$ cat src/rtl/bus_arbiter_pkg.sv
// Shared constants, state encoding and index helpers for the three-requester bus arbiter.
package bus_arbiter_pkg;

  localparam int unsigned NUM_REQ   = 3;
  localparam int unsigned REQ_FETCH = 0;
  localparam int unsigned REQ_DATA  = 1;
  localparam int unsigned REQ_AUX   = 2;

  typedef logic [1:0] req_idx_t;

  // Fixed encoding kept stable for legacy debug tooling.
  typedef enum logic [1:0] {
    ST_IDLE = 2'd0,
    ST_BUSY = 2'd1,
    ST_DONE = 2'd2
  } arb_state_e;

  // Next requester index in round-robin order, wrapping aux back to fetch.
  function automatic req_idx_t next_idx(input req_idx_t idx);
    return (idx >= req_idx_t'(NUM_REQ - 1)) ? 2'd0 : idx + 2'd1;
  endfunction

  // Index of the set bit of a one-hot grant; zero when nothing is set.
  function automatic req_idx_t grant_to_idx(input logic [NUM_REQ-1:0] grant);
    req_idx_t idx;
    idx = '0;
    for (int unsigned i = 0; i < NUM_REQ; i++) begin
      if (grant[i]) idx = req_idx_t'(i);
    end
    return idx;
  endfunction

endpackage

$ cat src/rtl/bus_arb_select.sv
// Winner selection for bus_arbiter.
// BUS_ARB_ROUND_ROBIN_EN defined: round-robin starting after the last winner.
// Undefined: fixed priority data > fetch > aux, last winner unused.
module bus_arb_select
  import bus_arbiter_pkg::*;
(
  input  logic [NUM_REQ-1:0] req,
  input  req_idx_t           last,
  output logic [NUM_REQ-1:0] grant
);

`ifdef BUS_ARB_ROUND_ROBIN_EN
  req_idx_t idx0;
  req_idx_t idx1;
  req_idx_t idx2;

  // Search the requesters in rotated order beginning just after the last winner.
  always_comb begin
    idx0  = next_idx(last);
    idx1  = next_idx(idx0);
    idx2  = next_idx(idx1);
    grant = '0;
    if (req[idx0]) begin
      grant[idx0] = 1'b1;
    end else if (req[idx1]) begin
      grant[idx1] = 1'b1;
    end else if (req[idx2]) begin
      grant[idx2] = 1'b1;
    end
  end
`else
  logic unused_last;
  assign unused_last = ^last;

  // Static priority: data accesses first, then instruction fetch, then aux.
  always_comb begin
    grant = '0;
    if (req[REQ_DATA]) begin
      grant[REQ_DATA] = 1'b1;
    end else if (req[REQ_FETCH]) begin
      grant[REQ_FETCH] = 1'b1;
    end else if (req[REQ_AUX]) begin
      grant[REQ_AUX] = 1'b1;
    end
  end
`endif

endmodule

$ cat src/rtl/bus_arbiter.sv
// Three-requester single-slave bus arbiter with ack timeout.
// Arbitration policy selected by macro BUS_ARB_ROUND_ROBIN_EN (defined: round-robin,
// undefined: fixed priority). TIMEOUT must be at least 1.
module bus_arbiter
  import bus_arbiter_pkg::*;
#(
  parameter int unsigned ADDR_W  = 32,
  parameter int unsigned DATA_W  = 32,
  parameter int unsigned TIMEOUT = 255
) (
  input  logic                             i_clk,
  input  logic                             i_rst,
  input  logic [NUM_REQ-1:0]               i_req,
  input  logic [NUM_REQ-1:0]               i_we,
  input  logic [NUM_REQ-1:0][ADDR_W-1:0]   i_addr,
  input  logic [NUM_REQ-1:0][DATA_W-1:0]   i_wdata,
  input  logic [NUM_REQ-1:0][DATA_W/8-1:0] i_mask,
  output logic [NUM_REQ-1:0]               o_ack,
  output logic [NUM_REQ-1:0]               o_err,
  output logic [DATA_W-1:0]                o_rdata,
  output logic                             o_s_req,
  output logic                             o_s_we,
  output logic [ADDR_W-1:0]                o_s_addr,
  output logic [DATA_W-1:0]                o_s_wdata,
  output logic [DATA_W/8-1:0]              o_s_mask,
  input  logic                             i_s_ack,
  input  logic [DATA_W-1:0]                i_s_rdata,
  output logic [NUM_REQ-1:0]               o_grant,
  output logic                             o_busy
);

  // Count only reaches TIMEOUT-1 before the FSM leaves BUSY.
  localparam int unsigned CNT_W = (TIMEOUT < 2) ? 1 : $clog2(TIMEOUT);

  arb_state_e            state_q;
  arb_state_e            state_d;
  logic [NUM_REQ-1:0]    grant_q;
  logic [NUM_REQ-1:0]    sel_grant;
  req_idx_t              win_idx;
  req_idx_t              last_sel;
  logic                  we_q;
  logic [ADDR_W-1:0]     addr_q;
  logic [DATA_W-1:0]     wdata_q;
  logic [DATA_W/8-1:0]   mask_q;
  logic [CNT_W-1:0]      cnt_q;
  logic [DATA_W-1:0]     rdata_q;
  logic [NUM_REQ-1:0]    ack_q;
  logic [NUM_REQ-1:0]    err_q;
  logic                  start;
  logic                  ack_hit;
  logic                  timeout_hit;

  assign start       = (state_q == ST_IDLE) && (|i_req);
  assign ack_hit     = (state_q == ST_BUSY) && i_s_ack;
  // A real ack in the final counted cycle takes precedence over the timeout.
  assign timeout_hit = (state_q == ST_BUSY) && !i_s_ack && (cnt_q == CNT_W'(TIMEOUT - 1));
  assign win_idx     = grant_to_idx(sel_grant);

  bus_arb_select u_select (
    .req   (i_req),
    .last  (last_sel),
    .grant (sel_grant)
  );

`ifdef BUS_ARB_ROUND_ROBIN_EN
  req_idx_t last_q;

  // Remember the most recent winner so the next search starts after it.
  always_ff @(posedge i_clk or negedge i_rst) begin
    if (!i_rst) begin
      last_q <= req_idx_t'(REQ_AUX);
    end else if (start) begin
      last_q <= win_idx;
    end
  end

  assign last_sel = last_q;
`else
  assign last_sel = req_idx_t'(REQ_AUX);
`endif

  // Next-state logic for IDLE -> BUSY -> DONE -> IDLE.
  always_comb begin
    state_d = state_q;
    unique case (state_q)
      ST_IDLE: if (start) state_d = ST_BUSY;
      ST_BUSY: if (ack_hit || timeout_hit) state_d = ST_DONE;
      ST_DONE: state_d = ST_IDLE;
      default: state_d = ST_IDLE;
    endcase
  end

  // State register.
  always_ff @(posedge i_clk or negedge i_rst) begin
    if (!i_rst) begin
      state_q <= ST_IDLE;
    end else begin
      state_q <= state_d;
    end
  end

  // Owner tracking: set on grant, held through DONE so the ack can be steered, then cleared.
  always_ff @(posedge i_clk or negedge i_rst) begin
    if (!i_rst) begin
      grant_q <= '0;
    end else if (start) begin
      grant_q <= sel_grant;
    end else if (state_q == ST_DONE) begin
      grant_q <= '0;
    end
  end

  // Latch the winner's payload so the requester may change or drop it mid-transaction.
  always_ff @(posedge i_clk or negedge i_rst) begin
    if (!i_rst) begin
      we_q    <= 1'b0;
      addr_q  <= '0;
      wdata_q <= '0;
      mask_q  <= '0;
    end else if (start) begin
      we_q    <= i_we[win_idx];
      addr_q  <= i_addr[win_idx];
      wdata_q <= i_wdata[win_idx];
      mask_q  <= i_mask[win_idx];
    end
  end

  // Cycles spent in BUSY; held at zero elsewhere so each transaction starts fresh.
  always_ff @(posedge i_clk or negedge i_rst) begin
    if (!i_rst) begin
      cnt_q <= '0;
    end else if (state_q == ST_BUSY) begin
      cnt_q <= cnt_q + CNT_W'(1);
    end else begin
      cnt_q <= '0;
    end
  end

  // Completion: one-cycle ack/err pulses in DONE, read data captured or zeroed on timeout.
  always_ff @(posedge i_clk or negedge i_rst) begin
    if (!i_rst) begin
      ack_q   <= '0;
      err_q   <= '0;
      rdata_q <= '0;
    end else begin
      ack_q <= '0;
      err_q <= '0;
      if (ack_hit) begin
        ack_q   <= grant_q;
        rdata_q <= i_s_rdata;
      end else if (timeout_hit) begin
        ack_q   <= grant_q;
        err_q   <= grant_q;
        rdata_q <= '0;
      end
    end
  end

  assign o_s_req   = (state_q == ST_BUSY);
  assign o_s_we    = (state_q == ST_BUSY) && we_q;
  assign o_s_addr  = addr_q;
  assign o_s_wdata = wdata_q;
  assign o_s_mask  = mask_q;
  assign o_busy    = (state_q == ST_BUSY);
  assign o_grant   = grant_q;
  assign o_ack     = ack_q;
  assign o_err     = err_q;
  assign o_rdata   = rdata_q;

endmodule

$ cat config.mk
export PLATFORM = asap7
export DESIGN_NAME = bus_arbiter
export DESIGN_NICKNAME = d
export VERILOG_FILES = /design/src/rtl/bus_arbiter_pkg.sv /design/src/rtl/bus_arb_select.sv /design/src/rtl/bus_arbiter.sv
export SDC_FILE = /design/constraint.sdc
export NUM_CORES = 1
export LEC_CHECK = 0
export BUFFER_PORTS_ARGS = -buffer_cell BUFx2_ASAP7_75t_R
export CAP_MARGIN = 10
export CORE_MARGIN = 1.2
export CORE_UTILIZATION = 30
export CORNER = TC
export CTS_CLUSTER_DIAMETER = 25
export DETAILED_ROUTE_END_ITERATION = 16
export REMOVE_ABC_BUFFERS = 1
export SETUP_SLACK_MARGIN = 10.0
export SLEW_MARGIN = 30
export SYNTH_ARGS = -nofsm -noshare
export SYNTH_HDL_FRONTEND = slang
export SYNTH_HIERARCHICAL = 1
export SYNTH_MINIMUM_KEEP_SIZE = 0
export SYNTH_SLANG_ARGS = --single-unit
$ cat constraint.sdc
# times in ps, capacitances in fF
create_clock -name i_clk -period 320 [get_ports i_clk]
set_input_delay 32 -clock i_clk [delete_from_list [all_inputs] [get_ports i_clk]]
set_output_delay 32 -clock i_clk [all_outputs]
set_load 1 [all_outputs]
==> flow_summary.ini, run 1 <==
[timing]
hold_slack_ps = 2.62
slew_violations = 0
setup_viol = 0
fmax_ghz = 3.40
finalCriticalPeriod_ps = 294
final.period_utilization_pct = 92.0
fin_tns_setup_ps = 0
rsz0062_at_grt = no
hold_violations = 0
tightestPinTransition_ps = 184
clock_skew_ps = 7.22
slew_headroom_pct = 42.5

[placed_design]
place_inst = 1356
place_area_um2 = 135
dpl.hpwl_um = 2270
numPortBuffers = 356
gp_congestion = 0.560

[yosys]
yosysMostFrequentCell = INVx1
synth_warnings = 33
ys_dominant_reg_cell = DFFASRHQNx1
ys_top_cells_by_area = DFFASRHQNx1 (45%), NAND2x1 (12%), AOI21x1 (8.1%), INVx1 (7.9%), OA211x2 (7.9%)
synth_top_cell_area_share_pct = 44.9
yosysTopAreaCell = DFFASRHQNx1
ys_seq_area_share_pct = 44.9
synthTopCellsByCount = INVx1 (184), NAND2x1 (144), DFFASRHQNx1 (120)
syn_inst = 786
ys_types = 24
async_flop_share_pct = 100
synth.cell_area_um2 = 101
syn_area_per_cell_um2 = 0.129
ys_seq_elements = 120

[power_and_ir_drop]
ir_worst_vdd_mv = 4.17
leakagePower_nw = 107
power_density_nw_per_um2 = 15600

[worst_setup_path]
crit_path_start_kind = flop
worstPathRequired_ps = 377
cp_max_fo = 22
cp_slowest_cell = DFFASRHQNx1
path_class = reg2reg
crit_buf_inv = 1
crit_chain = AND2x2 -> AND2x2 -> BUFx3 -> OA211x2 -> AOI21x1
crit_family = simple AND/OR/NAND/NOR gates
worst_setup_path_end_kind = flop
path_common_cell = AND2x2
crit_path_max_incr_delay_ps = 70
worstPathArrival_ps = 352

[floorplanning]
die_area_um2 = 432
io_pins = 357
rows = 67
start_util_pct = 30.6
die_w_um = 20.8
die_h_um = 20.8
core_area_um2 = 331

[grt]
first_global_vias = 8969
grt_pass1_wl_um = 4630
m2_usage_pct = 18.2
grt_usage_pct = 8.33
grtUsagem3_pct = 15.3
gr-total-overflow = 0
busiest_layer = M2
use_m4_pct = 4.92
grt_max_degree = 140

[clock_network]
cts_buffers = 17
cts-htree-levels = 4
cts_tree = built
cts_sinks = 120
clockBufferDepth = 2
clk_pin_slew_ps = 16
cts_root_buf = BUFx4
clock_latency_ps = 84

[drt]
dr_total_vias = 9243
drtIter0Drc = 126
via_per_inst = 6.01
antenna_left = 0
avgRoutedWirePerCell_um = 1.94
route.final.wire_length_um = 2990
drc = 0
dr.pass1.iters = 4

[layout]
design_area_um2 = 151
final_nets = 1636
multiInputGateArea_um2 = 43.3
syn2layout_area_growth_pct = 49.0
final_cell_count_no_fill = 1538
drive_gt1_share_pct = 50.5
seq_area_um2 = 45.5
antenna_cells = 0
nFillCells = 1747

[hold_path]
hold_class = in2async

[job]
drv_cap = 0

[run_status]
outcome = complete, no violations
final cells by class:
type | count | share of cell area, %
Clock buffer | 20 | 2.46
Clock inverter | 12 | 1.01
Inverter | 186 | 5.42
Multi-Input combinational cell | 422 | 28.6
Sequential cell | 120 | 30.1
Tap cell | 134 | 2.59
Tie cell | 120 | 3.47
Timing Repair Buffer | 524 | 26.3
where the power goes:
part	internal, mW	total (mW)	switching (mW)
Combinational	0.516	1.03	0.516
Sequential	0.729	0.863	0.135
Clock	0.257	0.465	0.209
worst min-delay path, delay by kind of cell:
family                 cells  cell delay [ps]
buffers and inverters      4               81
placed cells by master, fill, tap and decap left out, types with 3 or more instances in the layout:
cell | netlist | layout
AND2x2 | 3 | 3
AND3x1 | 7 | 7
AO32x1 | 36 | 36
AOI21x1 | 70 | 70
BUFx10 | 0 | 18
BUFx2 | 51 | 505
BUFx3 | 1 | 10
BUFx6f | 4 | 7
DFFASRHQNx1 | 120 | 120
INVx1 | 184 | 183
INVx3 | 0 | 4
INVx4 | 0 | 3
INVx5 | 0 | 4
NAND2x1 | 144 | 144
NOR2x1 | 7 | 7
OA211x2 | 69 | 69
OA21x2 | 69 | 69
OAI21x1 | 3 | 3
OR2x2 | 5 | 5
OR3x1 | 3 | 3
TIEHIx1 | 1 | 120
per-stage QoR:
| stage | util [%] | power, mW | setup slack, ps |
|---|---|---|---|
| after floorplan | - | 1.43 | -111 |
| after global placement | 40.6 | 1.87 | 20.0 |
| after detailed placement | 40.6 | 1.88 | 19.5 |
| after CTS | 45.3 | 2.38 | 23.2 |
| after global routing | 45.6 | 2.46 | 14.1 |
| final | 45.6 | 2.36 | 25.5 |
layer usage:
| layer | wire, µm | vias to the layer above |
|---|---|---|
| M1 | - | 3622 |
| M2 | 1080 | 4773 |
| M3 | 1310 | 694 |
| M4 | 446 | 154 |
| M5 | 151 | 0 |
| M6 | 0 | 0 |
| M7 | 0 | - |
final timing paths:
kind                                            from                         to  slack, ps  cells after the start
max                           state_q[0]$_DFFE_PN0P_   o_s_addr[31]$_DFFE_PN0P_         26                      5
min                                            i_rst    o_rdata[27]$_DFFE_PN0P_          3                      4
max reg2reg                   state_q[0]$_DFFE_PN0P_   o_s_addr[31]$_DFFE_PN0P_         26                      5
min reg2reg                o_s_wdata[14]$_DFFE_PN0P_  o_s_wdata[14]$_DFFE_PN0P_         57                      1
max in group asynchronous                      i_rst   o_s_addr[29]$_DFFE_PN0P_        250                      4
min in group i_clk                        i_addr[66]    o_s_addr[2]$_DFFE_PN0P_          4                      5
state kept, by name (all words and copies together) (netlist names):
signal     cells
o_rdata       32
o_s_addr      32
o_s_wdata     32
cnt_q          8
o_s_mask       4
o_ack          3
o_err          3
o_grant        3
state_q        2
we_q           1
cells by family after synthesis:
group                  count (synthesis)  share of synthesized area (%)
AO/OA/AOI/OAI                        248                           27.5
buffers and inverters                242                           12.4
AND/OR/NAND/NOR                      173                           15.0
flip-flops                           120                           44.9
other                                  2                         0.0863
XOR/XNOR                               1                          0.158
timing repair:
item | in CTS | in global routing
setup buffers | 0 | 0
hold endpoints to repair | 133 | 11
pin swaps | 0 | 0
endpoints found under the setup margin | 2 | 2
gates resized for setup | 1 | 1
cloned | 0 | 0
hold buffers | 138 | 11
Power figures use the tool's default switching activity.
==> run 2, diff against run 1 <==
RECOVER_POWER = 100   (was not set)
==> run 2 against run 1 <==
- register-to-register slack lost 2 ps
- worst hold slack improved by 1.4 ps
- fmax down 0.76%
- final area decreased by 0.20%
- critical path depth shrank 1
- die area unchanged
- first-iteration DRC count grew 20%
- sequential share of layout area is 0.061 points higher
- clock power is essentially flat
- largest cell class unchanged
==> flow_summary.ini, run 2 (synthesis gave the netlist of run 1 again) <==
[power_and_ir_drop]
seqPwrFrac_pct = 36.6
leakagePower_nw = 107
power_density_nw_per_um2 = 15600
swShare_pct = 36.5
finalPower_mw = 2.36
internal-power_mw = 1.50
power.share.combinational_pct = 43.6
ir_worst_vdd_mv = 4.18
p_sw_mw = 0.860
p_clk_share_pct = 19.8

[drt]
wl_m4_um = 453
antenna_left = 0
via_per_inst = 6.02
avgRoutedWirePerCell_um = 1.94
routed-wl-m3_um = 1310
drc = 0
wl_m2_um = 1070
dr.pass1.iters = 4
route.final.wire_length_um = 2990
drtIter0Drc = 151
dr_total_vias = 9262

[placed_design]
place_area_um2 = 135
place_inst = 1356
gp_congestion = 0.560
numPortBuffers = 356
dpl.hpwl_um = 2270

[layout]
antenna_cells = 0
layout_common_cells = BUFx2 (514), INVx1 (183), NAND2x1 (144), DFFASRHQNx1 (120), TIEHIx1 (120)
seq_area_um2 = 45.5
multiInputGateArea_um2 = 43.3
syn2layout_area_growth_pct = 48.7
final_common_cell = BUFx2
drive_gt1_share_pct = 50.5
nFillCells = 1747
final_cell_count_no_fill = 1538
final_nets = 1636
design_area_um2 = 151

[clock_network]
cts_tree = built
cts_sinks = 120
cts_buffers = 17
clock_latency_ps = 83
clockBufferDepth = 2
cts-htree-levels = 4
clk_pin_slew_ps = 17
cts_setup_buffers = 0
cts_root_buf = BUFx4

[grt]
gr-total-overflow = 0
first_global_vias = 8969
grt_usage_pct = 8.33
grt_max_degree = 140
grt_pass1_wl_um = 4630

[timing]
hold_violations = 0
final.period_utilization_pct = 92.7
fin_tns_setup_ps = 0
rsz0062_at_grt = no
setup_viol = 0
finalCriticalPeriod_ps = 297
slew_violations = 0
slew_headroom_pct = 41.8
clock_skew_ps = 6.80
fmax_ghz = 3.37
tightestPinTransition_ps = 186

[floorplanning]
core_area_um2 = 331
rows = 67
die_area_um2 = 432
die_w_um = 20.8
start_util_pct = 30.6
io_pins = 357
die_h_um = 20.8

[worst_setup_path]
cp_max_fo = 10
worstPathRequired_ps = 288
r2r_cells = 5
r2r_start = cnt_q[5]$_DFF_PN0_
regToRegEndpoint = o_rdata[30]$_DFFE_PN0P_
worst_setup_path_end_kind = primary output
reg2reg_slack_ps = 24
worstPathArrival_ps = 265
cp_slowest_cell = DFFASRHQNx1
crit_path_max_incr_delay_ps = 64
crit_path_start_kind = flop
path_common_cell = BUFx2
path_class = reg2out
crit_chain = BUFx2 -> NAND2x1 -> INVx3 -> BUFx2

[job]
drv_cap = 0

[hold_path]
hold_depth = 5
hold_end = o_s_addr[2]$_DFFE_PN0P_
hold_start = i_addr[66]
hold_class = in2reg

[run_status]
outcome = complete, no violations
## run 2: changes by cell type in the layout (fill, tap and decap cells not counted)
cell,previous run,this run
BUFx2,505,514
BUFx3,10,4
BUFx6f,7,4
## run 2: area by class of cell
cell class	instances	area share, %
clock buffers	20	2.47
clock inverters	12	1.02
inverters	186	5.43
multi-input cells	422	28.7
flip-flops and latches	120	30.2
well taps	134	2.59
tie cells	120	3.48
repair buffers	524	26.2
## run 2: critical path, delay by kind of cell (launching register included)
kind,cells,cell delay (ps)
flops,1,64
simple gates,1,29
buf+inv,3,84
## run 2: repair_timing
item                                    4_1_cts  5_1_grt
hold buffers                                138       11
hold endpoints to repair                    133       11
cloned                                        0        0
endpoints found under the setup margin        2        2
resized for setup                             1        1
## run 2: layer usage
metal | part of all wire, % | GRT usage, % | up-vias
M6 | 0 | 0 | 0
M7 | 0 | 0 | -
M1 | - | - | 3622
M4 | 15 | 4.92 | 154
M5 | 5.1 | 2.75 | 0
M3 | 44 | 15.3 | 691
M2 | 36 | 18.2 | 4795
## run 2: power by group through the flow
stage          Clock, mW  Combinational, mW  Sequential (mW)
2_1_floorplan          0              0.577            0.855
3_3_place_gp           0               1.00            0.872
3_5_place_dp           0               1.01            0.873
4_1_cts            0.473               1.04            0.865
5_1_grt            0.489               1.10            0.877
6_report           0.466               1.03            0.863
## run 2: worst max path at each step
stage / start / endpoint / slack (ps)
2_1_floorplan: state_q[1]$_DFFE_PN0P_ / o_s_addr[0]$_DFFE_PN0P_ / -111
3_3_place_gp: i_req[1] / o_s_addr[30]$_DFFE_PN0P_ / 20
3_5_place_dp: i_req[1] / o_s_wdata[9]$_DFFE_PN0P_ / 20
4_1_cts: state_q[1]$_DFFE_PN0P_ / o_busy / 23
5_1_grt: state_q[1]$_DFFE_PN0P_ / o_busy / 12
6_report: state_q[1]$_DFFE_PN0P_ / o_s_req / 23
## run 2: through the flow
| step | worst slack, ps | hold slack, ps | util, % |
|---|---|---|---|
| after floorplan | -111 | 10.8 | - |
| after global placement | 20.0 | 53.3 | 40.6 |
| after detailed placement | 19.5 | 53.2 | 40.6 |
| after CTS | 23.2 | 0.686 | 45.3 |
| after global routing | 12.3 | 0.223 | 45.5 |
| final | 23.2 | 4.03 | 45.5 |
==> run 3, diff against run 2 <==
BUFFER_PORTS_ARGS = -buffer_cell BUFx4_ASAP7_75t_R   (was -buffer_cell BUFx2_ASAP7_75t_R)
==> run 3 against run 2 <==
- the flow now finishes with violations (setup timing)
- final area is 5.9% higher
- critical path depth increased by 1
- utilization grew 2.7 points
- first-iteration DRC count decreased by 19%
- register-to-register slack got worse by 29 ps
- clock power increased by 4.5%
- power is 7.1% higher
- sequential share of layout area decreased by 1.7 points
- die area is the same
- combinational power rose by 15%
- non-clock buffer count shrank 12
- clock skew shrank 1.7 ps
- critical path type is now reg2reg
==> flow_summary.ini, run 3 (synthesis gave the netlist of run 1 again) <==
[run_status]
outcome = finished, violations left
violations = setup timing

[layout]
drive_gt1_share_pct = 50.1
antenna_cells = 0
layout_common_cells = BUFx4 (356), INVx1 (183), BUFx2 (145), NAND2x1 (144)
final_nets = 1624
final_cell_count_no_fill = 1526
final_common_cell = BUFx4
syn2layout_area_growth_pct = 57.5

[power_and_ir_drop]
ir_worst_vdd_mv = 5.12
leakagePower_nw = 124
seqPwrFrac_pct = 34.1
power.share.combinational_pct = 46.6
power_density_nw_per_um2 = 15800
p_clk_share_pct = 19.3
internal-power_mw = 1.67
p_sw_mw = 0.859
swShare_pct = 34.0

[drt]
dr.pass1.iters = 4
drtIter0Drc = 122
drc = 0
route.final.wire_length_um = 3070
avgRoutedWirePerCell_um = 2.01
via_per_inst = 6.05
dr_total_vias = 9228
antenna_left = 0

[timing]
hold_violations = 0
slew_violations = 0
clock_skew_ps = 5.12
layout_setup_ws_ps = -5.49
rsz0062_at_grt = no
finalCriticalPeriod_ps = 325
fmax_ghz = 3.07
setup_viol = 19
slew_headroom_pct = 43.3
hold_slack_ps = 3.25
final.period_utilization_pct = 102
tightestPinTransition_ps = 182

[clock_network]
cts_tree = built
cts_sinks = 120
clk_pin_slew_ps = 15
clockBufferDepth = 2
cts-htree-levels = 4
clock_latency_ps = 82
cts_buffers = 17
cts_setup_buffers = 0
cts_root_buf = BUFx4

[placed_design]
dpl.hpwl_um = 2340
gp_congestion = 0.566
place_ws_ps = 23.4
numPortBuffers = 356
place_inst = 1355

[worst_setup_path]
crit_path_start_kind = flop
cp_slowest_cell = OA211x2
crit_chain = AND2x2 -> AND2x2 -> BUFx6f -> OA211x2 -> AOI21x1
worstPathArrival_ps = 383
worst_setup_path_end_kind = flop
path_common_cell = AND2x2
worstPathRequired_ps = 378
crit_buf_inv = 1
cp_max_fo = 69
crit_path_max_incr_delay_ps = 82
crit_family = compound AO/OA/AOI/OAI gates
path_class = reg2reg

[floorplanning]
io_pins = 357
die_area_um2 = 432
die_w_um = 20.8
start_util_pct = 30.6
rows = 67
core_area_um2 = 331
die_h_um = 20.8

[grt]
grt_pass1_wl_um = 4750
grt_usage_pct = 8.63
first_global_vias = 8848
gr-total-overflow = 0
grt_max_degree = 75

[hold_path]
hold_class = in2reg

[job]
drv_cap = 0
run 3: per-layer routing:
metal  track usage [%]  part of all wire (%)  routed length, µm  vias up
M1                   -                     -                  -     3598
M2                19.2                    37               1130     4849
M3                15.4                    44               1340      621
M4                5.42                    15                455      160
M5                2.70                   4.8                148        0
M6                   0                     0                  0        0
M7                   0                     0                  0        -
run 3: power by group through the flow:
stage / Combinational [mW] / Clock [mW] / Sequential [mW]
after global placement: 1.15 / 0 / 0.870
final: 1.18 / 0.487 / 0.861
after detailed placement: 1.16 / 0 / 0.870
after floorplan: 0.577 / 0 / 0.855
after global routing: 1.25 / 0.511 / 0.874
after CTS: 1.19 / 0.495 / 0.863
run 3: worst paths after layout:
check | from | end | slack, ps | cells past startpoint
min in group asynchronous | i_rst | o_rdata[4]$_DFFE_PN0P_ | 17 | 4
worst min register to register | o_s_addr[11]$_DFFE_PN0P_ | o_s_addr[11]$_DFFE_PN0P_ | 57 | 1
worst min-delay path | i_req[1] | o_grant[1]$_DFFE_PN0P_ | 3 | 2
max in group asynchronous | i_rst | o_s_wdata[28]$_DFFE_PN0P_ | 172 | 5
worst max register to register | state_q[1]$_DFFE_PN0P_ | o_s_addr[21]$_DFFE_PN0P_ | -5 | 5
worst max-delay path | state_q[1]$_DFFE_PN0P_ | o_s_addr[21]$_DFFE_PN0P_ | -5 | 5
run 3: stage by stage:
step | setup TNS (ps) | cell area (µm²) | total power, mW | util, %
after floorplan | -7719 | 102 | 1.43 | -
final | -52.0 | 160 | 2.52 | 48.2
after CTS | 0 | 160 | 2.55 | 48.3
after global placement | 0 | 144 | 2.02 | 43.6
after global routing | 0 | 160 | 2.63 | 48.2
after detailed placement | 0 | 144 | 2.03 | 43.6
run 3: repair_timing:
action	in CTS	in global routing
gates cloned	0	0
endpoints found under the setup margin	2	2
resized for setup	1	1
endpoints found under the hold margin	163	0
hold buffers	139	0
run 3: layout make-up:
type / instances / area [µm²]
clock inverters: 11 / 1.27
repair buffers: 512 / 48.3
fillers: 1743 / 171
clock buffers: 21 / 4.02
well taps: 134 / 3.91
inverters: 186 / 8.19
tie cells: 120 / 5.25
multi-input cells: 422 / 43.3
flip-flops and latches: 120 / 45.5
run 3: worst reg2reg max path: cells and delay by family, from the launching register on:
family	cells	stage delay, ps
compound gates	2	141
flops	1	75
simple gates	2	63
buf+inv	1	23
